==> config.mk <==
export PLATFORM = asap7
export DESIGN_NAME = palindrome_word_framer
export DESIGN_NICKNAME = d
export VERILOG_FILES = /design/src/rtl/palindrome_word_framer.sv
export SDC_FILE = /design/constraint.sdc
export NUM_CORES = 1
export LEC_CHECK = 0
export ABC_AREA = 1
export BUFFER_PORTS_ARGS = -buffer_cell BUFx3_ASAP7_75t_R
export CORE_AREA = 1.2 1.2 12.1 11.2
export CORNER = BC
export CTS_CLUSTER_SIZE = 12
export DETAILED_ROUTE_END_ITERATION = 12
export DIE_AREA = 0 0 13.3 12.4
export GPL_TIMING_DRIVEN = 0
export PLACE_DENSITY = 0.69
export SLEW_MARGIN = 5
export SYNTH_ARGS = -nofsm -noshare
export SYNTH_HDL_FRONTEND = slang
export SYNTH_SLANG_ARGS = --single-unit
==> constraint.sdc <==
# times in ps, capacitances in fF
create_clock -name clk -period 425 [get_ports clk]
set_clock_uncertainty 20 [all_clocks]
set_input_delay 21.25 -clock clk [delete_from_list [all_inputs] [get_ports clk]]
set_output_delay 21.25 -clock clk [all_outputs]
set_load 2 [all_outputs]
==> src/rtl/palindrome_word_framer.sv <==
// Serial-to-word framer feeding an external combinational palindrome detector;
// returns {word, verdict} on a valid/ready handshake and keeps saturating counts.
module palindrome_word_framer #(
  parameter int WIDTH = 8,
  parameter int CNT_W = 16
) (
  input  logic             clk,
  input  logic             rst_n,
  input  logic             bit_in,
  input  logic             bit_valid,
  output logic             bit_ready,
  input  logic             flush,
  output logic [WIDTH-1:0] pal_d,
  input  logic             pal_x,
  output logic [WIDTH-1:0] res_word,
  output logic             res_pal,
  output logic             res_valid,
  input  logic             res_ready,
  output logic [CNT_W-1:0] word_cnt,
  output logic [CNT_W-1:0] pal_cnt
);

  localparam int BW = $clog2(WIDTH);
  localparam logic [BW-1:0] LAST = BW'(WIDTH - 1);

  typedef enum logic [1:0] {COLLECT, EVAL, HOLD} state_t;

  state_t           state_q, state_d;
  logic [WIDTH-1:0] sh_q, sh_d;
  logic [BW-1:0]    bcnt_q, bcnt_d;
  logic [WIDTH-1:0] pal_d_q, pal_d_d;
  logic [WIDTH-1:0] res_word_q, res_word_d;
  logic             res_pal_q, res_pal_d;
  logic [CNT_W-1:0] word_cnt_q, word_cnt_d;
  logic [CNT_W-1:0] pal_cnt_q, pal_cnt_d;
  logic             xfer;
  logic             hs;

  always_comb begin
    state_d    = state_q;
    sh_d       = sh_q;
    bcnt_d     = bcnt_q;
    pal_d_d    = pal_d_q;
    res_word_d = res_word_q;
    res_pal_d  = res_pal_q;
    word_cnt_d = word_cnt_q;
    pal_cnt_d  = pal_cnt_q;
    bit_ready  = (state_q == COLLECT);
    res_valid  = (state_q == HOLD);
    xfer       = bit_valid & bit_ready;
    hs         = res_valid & res_ready;

    case (state_q)
      COLLECT: begin
        if (xfer) begin
          sh_d = {sh_q[WIDTH-2:0], bit_in};
          if (bcnt_q == LAST) begin
            pal_d_d = {sh_q[WIDTH-2:0], bit_in};
            bcnt_d  = '0;
            state_d = EVAL;
          end else begin
            bcnt_d = bcnt_q + 1'b1;
          end
        end
      end
      EVAL: begin
        res_word_d = pal_d_q;
        res_pal_d  = pal_x;
        state_d    = HOLD;
      end
      HOLD: begin
        if (hs) begin
          if (word_cnt_q != '1) word_cnt_d = word_cnt_q + 1'b1;
          if (res_pal_q && (pal_cnt_q != '1)) pal_cnt_d = pal_cnt_q + 1'b1;
          state_d = COLLECT;
        end
      end
      default: state_d = COLLECT;
    endcase

    // Abort wins over framing, but a handshake already in flight still counts.
    if (flush) begin
      state_d    = COLLECT;
      sh_d       = '0;
      bcnt_d     = '0;
      pal_d_d    = pal_d_q;
      res_word_d = res_word_q;
      res_pal_d  = res_pal_q;
    end
  end

  always_ff @(posedge clk or negedge rst_n) begin
    if (!rst_n) begin
      state_q    <= COLLECT;
      sh_q       <= '0;
      bcnt_q     <= '0;
      pal_d_q    <= '0;
      res_word_q <= '0;
      res_pal_q  <= 1'b0;
      word_cnt_q <= '0;
      pal_cnt_q  <= '0;
    end else begin
      state_q    <= state_d;
      sh_q       <= sh_d;
      bcnt_q     <= bcnt_d;
      pal_d_q    <= pal_d_d;
      res_word_q <= res_word_d;
      res_pal_q  <= res_pal_d;
      word_cnt_q <= word_cnt_d;
      pal_cnt_q  <= pal_cnt_d;
    end
  end

  assign pal_d    = pal_d_q;
  assign res_word = res_word_q;
  assign res_pal  = res_pal_q;
  assign word_cnt = word_cnt_q;
  assign pal_cnt  = pal_cnt_q;

endmodule
Word-level counts from Yosys, hierarchy flattened
Index checks and enable logic that the tools add are counted.
- add/sub/neg operators: 3
- equal/unequal tests: 8
- muxes and demuxes: 12
- bitwise gates (word level): 3
- reductions and logical operators: 10
- operators by type and width (operator ; number):
    16-bit by 1-bit adder with 16-bit output, second input constant ; 2
    16-bit != test, second input constant ; 2
    7-bit 2-to-1 mux ; 3
    3-bit 2-to-1 mux ; 4
    3-bit AND reduction ; 3
    2-bit 2-to-1 mux ; 4
    3-bit by 1-bit != test with 1-bit output, second input constant ; 2
    2-bit case mux with 3 select lines ; 1
    2-bit AND reduction ; 2
    4-bit AND reduction ; 1
    2-bit nonzero test ; 2
    3-bit by 1-bit adder with 3-bit output, second input constant ; 1
    3-bit == test, second input constant ; 1
    3-bit by 2-bit != test with 1-bit output, second input constant ; 1
    1-bit AND ; 2
    2-bit by 1-bit == test with 1-bit output, second input constant ; 1
    2-bit == test, second input constant ; 1
    2-bit logical NOT ; 1
    1-bit logical AND ; 1
    1-bit inverter ; 1
- register bits: 61
- output and inout bits: 51
- logic and storage cells: 44

Logic depth before layout (Yosys ltp)
Gate-level depths: netlist of run 1.
- word-level depth: 5
- depth in mapped cells: 8

Worst setup path before layout of run 1
Ideal clock, no wire load.
- path kind: reg-to-reg
- from: register pal_cnt_q[1] (netlist: pal_cnt[1])
- to: register pal_cnt_q[8] (netlist: pal_cnt[8])
- arrival: 169.5 ps
- path slack: 220.8 ps
- stages on the path, launching flop included: 8
- cells stage by stage: DFFASRHQNx1 NOR2x2 NAND2x2 NOR2x2 NAND2x1 NOR2x1 NAND2x1 XOR2x2
- word-level cells in the longest chain between the ends: 3
- elaborated cells on any way between the ends: 4
- those cells by class: add/sub (1); eq/ne (1); reduce/logical (2)
- RTL lines (what ; RTL line ; RTL):
    from (decl) ; 35 ; logic [CNT_W-1:0] pal_cnt_q, pal_cnt_d;
    from (signal assigned) ; 110 ; pal_cnt_q <= pal_cnt_d;
    branches (longest 3 deep; another with 16-bit by 1-bit adder with 16-bit output) ; -- ;
Parallel ways; which one is timed is not known.
A chain may end at the register's enable or synchronous reset.

Worst setup path after layout of run 1
- from: register pal_cnt_q[8] (netlist: pal_cnt[8])
- to: register pal_cnt_q[2] (netlist: pal_cnt[2])
- word-level cells in the longest chain between the ends: 3
- RTL lines (what ; RTL line ; RTL):
    16-bit != test ; 74 ; if (res_pal_q && (pal_cnt_q != '1)) pal_cnt_d = pal_cnt_q + 1'b1;
    1-bit logical AND ; 74 ;
    3-bit AND reduction (no source line) ; -- ;
No other way between the ends.

==> flow_metrics.py, run 1 <==
metrics = {
    "hold_path": {
        "holdPathStages": 5,
        "hp-start": "bit_valid",
        "whs_endpoint": "sh_q[4]",
        "hold_path_class": "in -> reg",
    },
    "critical_path": {
        "crit_required_ps": 439,
        "cp_top_family": "simple AND/OR/NAND/NOR gates",
        "max_stage_delay_ps": 59,
        "crit_type": "reg -> reg",
        "r2r_setup_slack_ps": 205,
        "path_buf_inv": 0,
        "cp-start-kind": "register",
        "critical_path_arrival_ps": 233,
        "timing.rr.end": "pal_cnt[2]",
        "worstSetupEndpointType": "register",
        "r2r_start": "pal_cnt[8]",
        "r2r_cells": 6,
        "cpMaxStageDelayCell": "DFFASRHQNx1",
        "crit_fanout": 9,
        "crit_chain": "NOR2x2, NAND3x1, NOR2x1, AOI21x1, AOI21x1, NOR2x2",
    },
    "route": {
        "drcViolationCount": 0,
        "wirelength_um": 872,
        "dr.pass1.iters": 4,
        "ant_nets": 0,
        "drt-initial-drc-count": 75,
        "viasPerCell": 5.83,
        "num_vias": 3414,
        "wl_per_cell_um": 1.49,
    },
    "finish": {
        "final_layout_size_suffix_gt1_share_pct": 32.3,
        "diodes": 0,
        "syn_to_final_growth_pct": 24.1,
        "layout.nets": 516,
        "finalInstanceArea_um2": 65.3,
    },
    "timing": {
        "setup_viol": 0,
        "holdWs_ps": 3.87,
        "fin_crit_sh_pct": 51.7,
        "setup-tns-final_ps": 0,
        "hold_violations": 0,
        "fmax_ghz": 4.55,
        "fin_crit_ps": 220,
        "slew_viol_final": 0,
        "tightest_slew_ps": 201,
        "rsz0062_at_grt": "no",
        "maxSlewHeadroom_pct": 37.3,
    },
    "clock_tree": {
        "clockRootBuffer": "BUFx4",
        "cts_tree": "built",
        "cts-buffers-inserted": 9,
        "clockBufferDepth": 2,
        "htreeDepth": 3,
        "clkSinkCount": 61,
        "cts_resized": 0,
        "clkSlewWorstSetupHoldPaths_ps": 18,
        "clk_latency_ps": 47,
    },
    "floorplan": {
        "num_rows": 36,
        "io_pins": 58,
        "core_area_um2": 106,
        "start_util_pct": 49.8,
        "die_h_um": 12.4,
        "dieArea_um2": 165,
        "dieWidth_um": 13.3,
    },
    "yosys": {
        "yosysUniqueCellTypes": 26,
        "synthXorXnorAreaFrac_pct": 7.35,
        "synth_comb_area_leader": "simple AND/OR/NAND/NOR gates",
        "ys_ff_latch": 61,
        "synth-async-reset-ratio_pct": 100,
        "synth_top_cell_by_area": "DFFASRHQNx1",
        "synth_area_um2": 52.6,
        "synth_flop_cell": "DFFASRHQNx1",
        "synthSimpleGateAreaFrac_pct": 29.6,
        "ys_seq_area_share_pct": 44.0,
        "ys_warn_count": 1,
        "yosys-top-cells-area": "DFFASRHQNx1 (44%), XOR2x2 (7.0%), NAND2x1 (7.0%)",
        "synth.avg_cell_area_um2": 0.145,
        "netlist_top_cells_count": "INVx1 (62), DFFASRHQNx1 (61), NAND2x1 (42)",
        "synth_top_cell_area_share_pct": 44.0,
        "synth_compound_area_share_pct": 10.6,
        "synthAdderAreaFrac_pct": 0,
        "netlist_instances": 363,
        "synth_most_common_cell": "INVx1",
    },
    "grt": {
        "grt_start_max_net_pins": 62,
        "grt_use_total_pct": 6.93,
        "grt_pass1_vias": 3294,
        "grt-ovfl-total": 0,
        "grt_pass1_wl_mm": 1.50,
    },
    "pwr": {
        "power.density_cell_area_nw_per_um2": 5220,
        "clockPowerShare_pct": 49.2,
        "irDropWorstVdd_mv": 2.18,
        "internal_power_mw": 0.232,
        "power.switching_mw": 0.109,
        "power_leakage_nw": 40.6,
        "pwr-share-seq_pct": 44.0,
        "combPwrFrac_pct": 6.7,
        "sw_frac_of_total_pct": 31.9,
        "power_mw": 0.341,
    },
    "run": {
        "max_cap_violations": 0,
    },
    "place": {
        "portBuffers": 56,
        "post_dp_cell_area_um2": 62.2,
        "gp_congestion": 0.553,
        "dp_hpwl_um": 650,
    },
    "run_status": {
        "status": "finished clean",
    },
}
power groups by stage:
| stage | Clock, mW | Sequential, mW | Combinational (mW) |
|---|---|---|---|
| 2_1_floorplan | 0 | 0.154 | 0.0119 |
| 3_3_place_gp | 0 | 0.154 | 0.0192 |
| 3_5_place_dp | 0 | 0.154 | 0.0193 |
| 4_1_cts | 0.170 | 0.150 | 0.0226 |
| 5_1_grt | 0.177 | 0.150 | 0.0246 |
| 6_report | 0.168 | 0.150 | 0.0229 |
cell usage in the layout, fill, tap and decap left out, drive strengths merged:
master / Yosys / routed
AND4: 1 / 1
INV: 70 / 76
AND2: 9 / 9
XOR2: 24 / 24
NOR2: 52 / 52
AOI21: 8 / 8
DFFASRHQN: 61 / 61
OAI21: 24 / 24
NAND2: 52 / 52
NAND3: 8 / 8
AO21: 21 / 21
NOR3: 5 / 5
TIEHI: 1 / 61
BUF: 8 / 93
AND3: 19 / 19
repair_timing:
item | in CTS | in global routing
hold buffers | 18 | 1
setup buffers | 0 | 0
hold endpoints to repair | 75 | 1
stage by stage:
stage	std cells	worst slack, ps	utilization [%]
6_report	586	205	61.9
5_1_grt	586	197	61.9
4_1_cts	585	205	61.8
3_5_place_dp	551	208	59.0
3_3_place_gp	551	209	59.0
2_1_floorplan	423	221	-
how the worst max path moves through the flow:
stage,startpoint,to,slack (ps),cells past startpoint
floorplan,pal_cnt[1],pal_cnt[8],221,7
global placement,pal_cnt[8],pal_cnt[2],209,6
detailed placement,pal_cnt[8],pal_cnt[2],208,6
CTS,pal_cnt[1],pal_cnt[8],205,7
global route,pal_cnt[1],pal_cnt[8],197,7
finish,pal_cnt[8],pal_cnt[2],205,6
routing by layer:
layer / up-vias / wire length [um] / global-route usage, %
M3: 153 / 430 / 13.5
M2: 1896 / 342 / 15.3
M7: - / 0 / 0
M1: 1327 / - / -
M6: 0 / 0 / 0
M5: 0 / 29 / 2.08
M4: 38 / 70 / 3.14
logic make-up after synthesis:
logic type	count (synthesis)
xor+xnor	24
flops	61
buf+inv	78
simple gates	146
other cells	1
compound gates	53
final cells by class:
| class | count | area, um^2 |
|---|---|---|
| buffer | 8 | 1.20 |
| tap | 72 | 2.10 |
| clock inverter | 6 | 0.539 |
| sequential | 61 | 23.1 |
| inverter | 70 | 3.22 |
| clock buffer | 10 | 1.15 |
| tie | 61 | 2.67 |
| multi-input combinational | 223 | 25.0 |
| timing repair buffer | 75 | 6.28 |
| fill | 593 | 40.2 |
worst register-to-register path, stage delays in order (launching register included):
cell and delay [ps]:
DFFASRHQNx1 59, NOR2x2 19, NAND3x1 23, NOR2x1 21, AOI21x1 37, AOI21x1 20, NOR2x2 8
sequential cells by signal (all words and copies together), names as in the netlist:
name,flops
res_pal,1
state_q,2
pal_d,8
sh_q,7
pal_cnt,16
res_word,8
word_cnt,16
bcnt_q,3
(Power assumes the default switching activity.)
==> run 2, diff against run 1 <==
--- a/config.mk
+++ b/config.mk
@@ -13,7 +13,7 @@
 export DETAILED_ROUTE_END_ITERATION = 12
 export DIE_AREA = 0 0 13.3 12.4
 export GPL_TIMING_DRIVEN = 0
-export PLACE_DENSITY = 0.69
+export PLACE_DENSITY = 0.72
 export SLEW_MARGIN = 5
 export SYNTH_ARGS = -nofsm -noshare
 export SYNTH_HDL_FRONTEND = slang
==> constraint.sdc (replaced) <==
# times in ps, capacitances in fF
create_clock -name clk -period 200 [get_ports clk]
set_clock_uncertainty 20 [all_clocks]
set_input_delay 10 -clock clk [delete_from_list [all_inputs] [get_ports clk]]
set_output_delay 10 -clock clk [all_outputs]
set_load 2 [all_outputs]
==> run 2 against run 1 <==
Setup slack worse by 200 ps. Sequential share of layout area fell by 3.0 points. Wire length up 7.8%. Die area did not move. Critical path depth up 1. Utilization rose by 5.7 points. Via count grew 6.9%. Non-clock buffer count is 61 higher. Critical path type unchanged.
==> flow_metrics.py, run 2 (same netlist as run 1, synthesis figures left out) <==
metrics = {
    "run_status": {
        "status": "finished clean",
    },
    "timing": {
        "setup_viol": 0,
        "maxSlewHeadroom_pct": 34.4,
        "fin_crit_ps": 199,
        "tightest_slew_ps": 210,
        "hold_violations": 0,
        "holdWs_ps": 3.61,
        "rsz0062_at_grt": "yes",
        "fin_crit_sh_pct": 99.5,
        "fmax_ghz": 5.03,
        "slew_viol_final": 0,
    },
    "pwr": {
        "clockPowerShare_pct": 51.5,
        "irDropWorstVdd_mv": 5.82,
        "power_mw": 0.770,
        "power.density_cell_area_nw_per_um2": 10800,
        "combPwrFrac_pct": 7.1,
        "power.switching_mw": 0.215,
        "pwr-share-seq_pct": 41.5,
        "power_leakage_nw": 48.2,
        "sw_frac_of_total_pct": 27.9,
        "internal_power_mw": 0.555,
    },
    "critical_path": {
        "worstSetupEndpointType": "register",
        "crit_chain": "NOR2x2, NAND2x2, NOR2x2, NAND2x2, OAI21x1, BUFx12f, OAI21x1",
        "max_stage_delay_ps": 49,
        "crit_required_ps": 212,
        "critical_path_arrival_ps": 211,
        "path_buf_inv": 1,
        "r2r_cells": 7,
        "timing.rr.end": "word_cnt[12]",
        "r2r_setup_slack_ps": 1,
        "r2r_start": "word_cnt[1]",
        "crit_fanout": 10,
        "cp_top_family": "simple AND/OR/NAND/NOR gates",
        "crit_type": "reg -> reg",
        "cp-start-kind": "register",
        "cpMaxStageDelayCell": "DFFASRHQNx1",
    },
    "floorplan": {
        "die_h_um": 12.4,
        "start_util_pct": 49.8,
        "dieArea_um2": 165,
        "dieWidth_um": 13.3,
        "io_pins": 58,
        "core_area_um2": 106,
        "num_rows": 36,
    },
    "finish": {
        "layout.nets": 577,
        "diodes": 0,
        "final_cell_mix": "BUFx3 (95), DFFASRHQNx1 (61), TIEHIx1 (61)",
        "utilization_pct": 67.6,
        "finalInstanceArea_um2": 71.3,
        "final_layout_size_suffix_gt1_share_pct": 40.9,
        "syn_to_final_growth_pct": 35.6,
        "final_common_cell": "BUFx3",
    },
    "clock_tree": {
        "cts-buffers-inserted": 9,
        "cts_tree": "built",
        "clockRootBuffer": "BUFx4",
        "clkSinkCount": 61,
        "clockBufferDepth": 2,
        "clkSlewWorstSetupHoldPaths_ps": 17,
        "htreeDepth": 3,
        "clk_latency_ps": 45,
    },
    "route": {
        "drt-initial-drc-count": 59,
        "dr.pass1.iters": 3,
        "wl_per_cell_um": 1.45,
        "ant_nets": 0,
        "num_vias": 3648,
        "wl_m2_um": 356,
        "drcViolationCount": 0,
        "wirelength_um": 940,
        "m3_length_um": 475,
        "viasPerCell": 5.64,
        "routed-wl-m4_um": 76,
    },
    "grt": {
        "grt_pass1_vias": 3587,
        "grt_start_max_net_pins": 62,
        "grt_use_total_pct": 7.17,
        "grt_pass1_wl_mm": 1.58,
        "grt-ovfl-total": 0,
    },
    "place": {
        "post_dp_cell_area_um2": 62.4,
        "dp_hpwl_um": 648,
        "gp_congestion": 0.562,
        "portBuffers": 56,
    },
    "run": {
        "max_cap_violations": 0,
    },
    "hold_path": {
        "hold_path_class": "in -> async",
    },
}
[run 2: power groups by stage]
| stage | registers, mW | logic (mW) | clock network (mW) |
|---|---|---|---|
| 3_3_place_gp | 0.328 | 0.0407 | 0 |
| 2_1_floorplan | 0.327 | 0.0253 | 0 |
| 5_1_grt | 0.319 | 0.0579 | 0.416 |
| 4_1_cts | 0.319 | 0.0530 | 0.401 |
| 6_report | 0.319 | 0.0545 | 0.396 |
| 3_5_place_dp | 0.328 | 0.0409 | 0 |
[run 2: worst reg2reg max path, stage by stage (launching register included)]
cell and delay [ps]:
DFFASRHQNx1 49, NOR2x2 15, NAND2x2 12, NOR2x2 18
NAND2x2 16, OAI21x1 17, BUFx12f 22, OAI21x1 17
[run 2: timing repair]
action                                  CTS  global route
hold buffers                             37             1
gates resized for setup                   0             6
pin swaps                                10            12
setup buffers                            26            16
endpoints found under the hold margin    84             1
cloned                                    0             0
endpoints found under the setup margin   38            28
[run 2: cell type report]
| class | count | area (um^2) |
|---|---|---|
| multi-input cells | 223 | 25.4 |
| well taps | 72 | 2.10 |
| clock buffers | 12 | 1.62 |
| fillers | 566 | 34.2 |
| plain buffers | 8 | 1.20 |
| repair buffers | 136 | 11.6 |
| flip-flops and latches | 61 | 23.1 |
| tie cells | 61 | 2.67 |
| inverters | 70 | 3.25 |
| clock inverters | 4 | 0.321 |
[run 2: how the worst max path moves through the flow]
stage            startpoint      endpoint  slack, ps  cells after the start
6_report        word_cnt[1]  word_cnt[12]          1                      7
5_1_grt         word_cnt[1]  word_cnt[12]         -4                      7
4_1_cts        word_cnt[11]  word_cnt[14]        0.5                      7
3_5_place_dp     pal_cnt[1]    pal_cnt[2]        -17                      6
3_3_place_gp     pal_cnt[1]    pal_cnt[2]        -16                      6
2_1_floorplan    pal_cnt[1]    pal_cnt[7]         -4                      7
[run 2: stage by stage]
step           TNS [ps]  worst slack, ps  cells
2_1_floorplan     -12.1            -3.61    423
3_3_place_gp       -253            -15.8    551
3_5_place_dp       -316            -17.0    551
4_1_cts               0            0.538    630
5_1_grt           -24.4            -4.22    647
6_report              0             1.05    647
[run 2: routing by layer]
layer	share of wire [%]	GRT usage (%)	up-vias
M7	0	0	-
M6	0	0	0
M5	3.3	2.21	2
M4	8.1	2.33	42
M3	51	15.1	157
M2	38	15.4	1999
M1	-	-	1448
==> run 3, diff against run 2 <==
--- a/config.mk
+++ b/config.mk
@@ -13,7 +13,7 @@
 export DETAILED_ROUTE_END_ITERATION = 12
 export DIE_AREA = 0 0 13.3 12.4
 export GPL_TIMING_DRIVEN = 0
-export PLACE_DENSITY = 0.72
+export PLACE_DENSITY = 0.69
 export SLEW_MARGIN = 5
 export SYNTH_ARGS = -nofsm -noshare
 export SYNTH_HDL_FRONTEND = slang
==> constraint.sdc (replaced) <==
# times in ps, capacitances in fF
create_clock -name clk -period 210 [get_ports clk]
set_clock_uncertainty 20 [all_clocks]
set_input_delay 10.5 -clock clk [delete_from_list [all_inputs] [get_ports clk]]
set_output_delay 10.5 -clock clk [all_outputs]
set_load 2 [all_outputs]
==> run 3 against run 2 <==
Register-to-register slack improved by 6 ps. Total power shrank 10%. Die area stayed put. Flip-flop and latch count stayed put. Clock power fell by 14%. Global-route usage barely moved. Non-clock buffer count decreased by 31. Sequential share of layout area is 1.6 points higher. Largest cell class unchanged.
==> flow_metrics.py, run 3 (same netlist as run 1, synthesis figures left out) <==
metrics = {
    "run_status": {
        "status": "finished clean",
    },
    "floorplan": {
        "io_pins": 58,
        "die_h_um": 12.4,
        "core_area_um2": 106,
        "dieWidth_um": 13.3,
        "start_util_pct": 49.8,
        "num_rows": 36,
        "dieArea_um2": 165,
    },
    "finish": {
        "multi_input_area_um2": 25.1,
        "final_cells": 616,
        "fillers": 579,
        "diodes": 0,
        "final_cell_mix": "BUFx3 (77), INVx1 (61), DFFASRHQNx1 (61), TIEHIx1 (61), NAND2x1 (40)",
        "seqCellArea_um2": 23.1,
        "syn_to_final_growth_pct": 29.3,
        "finalInstanceArea_um2": 68.0,
        "final_layout_size_suffix_gt1_share_pct": 36.6,
        "final_common_cell": "BUFx3",
        "layout.nets": 546,
    },
    "hold_path": {
        "hold_path_class": "in -> reg",
    },
    "critical_path": {
        "crit_fanout": 10,
        "cp-start-kind": "register",
        "crit_type": "reg -> reg",
        "worstSetupEndpointType": "register",
        "crit_required_ps": 226,
        "critical_path_arrival_ps": 219,
    },
    "route": {
        "ant_nets": 0,
        "dr.pass1.iters": 3,
        "wl_per_cell_um": 1.47,
        "drcViolationCount": 0,
        "drt-initial-drc-count": 71,
        "wirelength_um": 907,
        "viasPerCell": 5.70,
        "num_vias": 3511,
    },
    "place": {
        "gp_congestion": 0.553,
        "dp_hpwl_um": 650,
        "dp_cells": 551,
        "portBuffers": 56,
        "post_dp_cell_area_um2": 62.2,
    },
    "clock_tree": {
        "clockBufferDepth": 2,
        "cts_tree": "built",
        "cts-buffers-inserted": 9,
        "clockRootBuffer": "BUFx4",
        "htreeDepth": 3,
        "clkSinkCount": 61,
        "clk_latency_ps": 47,
        "clkSlewWorstSetupHoldPaths_ps": 18,
    },
    "timing": {
        "slew_viol_final": 0,
        "maxSlewHeadroom_pct": 37.2,
        "setup-tns-final_ps": 0,
        "rsz0062_at_grt": "yes",
        "setup_viol": 0,
        "fin_crit_ps": 203,
        "fin_crit_sh_pct": 96.7,
        "holdWs_ps": 3.07,
        "tightest_slew_ps": 201,
        "fmax_ghz": 4.93,
        "hold_violations": 0,
    },
    "grt": {
        "grt_use_total_pct": 7.13,
        "grt_pass1_wl_mm": 1.54,
        "grt_start_max_net_pins": 62,
        "grt-ovfl-total": 0,
        "grt_pass1_vias": 3418,
    },
    "pwr": {
        "power.density_cell_area_nw_per_um2": 10200,
        "irDropWorstVdd_mv": 4.48,
        "power_leakage_nw": 44.0,
        "power_mw": 0.692,
    },
    "run": {
        "max_cap_violations": 0,
    },
}
run 3: power breakdown:
| part | switching (mW) | internal (mW) | total (mW) |
|---|---|---|---|
| Clock | 0.187 | 0.153 | 0.340 |
| Combinational | 0.0320 | 0.0166 | 0.0486 |
| Sequential | 0.00223 | 0.301 | 0.304 |
run 3: timing repair:
| action | 4_1_cts | 5_1_grt |
|---|---|---|
| hold buffers | 27 | 0 |
| pin swaps | 3 | 4 |
| setup endpoints to repair | 21 | 27 |
| gates resized for setup | 1 | 2 |
| setup buffers | 11 | 11 |
| hold endpoints to repair | 88 | 0 |
run 3: layout make-up:
type	count	share of cell area, %
Clock buffer	10	1.69
Tie cell	61	3.92
Buffer	8	1.76
Multi-Input combinational cell	223	37.0
Sequential cell	61	34.0
Inverter	70	4.76
Timing Repair Buffer	105	13.0
Clock inverter	6	0.793
Tap cell	72	3.09
run 3: worst max-delay path, stage by stage (launching register included):
cell,delay (ps)
DFFASRHQNx1,52
NOR2x1,17
NAND2x1,19
NOR2x2,16
NAND2x2,12
OAI21x1,16
BUFx12f,21
OAI21x1,12
run 3: worst paths after layout:
path	start	end	slack [ps]	cells past startpoint
max	word_cnt[9]	word_cnt[14]	7	7
min	pal_x	res_pal	3	6
max reg2reg	word_cnt[9]	word_cnt[14]	7	7
min reg2reg	sh_q[1]	pal_d[2]	17	1
max in group asynchronous	rst_n	pal_cnt[10]	126	3
min in group asynchronous	rst_n	res_word[7]	4	3
run 3: routing by layer:
| layer | routed length [um] | track usage, % |
|---|---|---|
| M7 | 0 | 0 |
| M2 | 353 | 15.6 |
| M3 | 451 | 14.2 |
| M5 | 29 | 2.03 |
| M6 | 0 | 0 |
| M4 | 72 | 3.21 |
run 3: through the flow:
| stage | utilization [%] | setup slack [ps] |
|---|---|---|
| final | 64.4 | 6.98 |
| after global placement | 59.0 | -5.82 |
| after global routing | 64.4 | -1.05 |
| after detailed placement | 59.0 | -7.48 |
| after floorplan | - | 5.77 |
| after CTS | 63.5 | 0.691 |
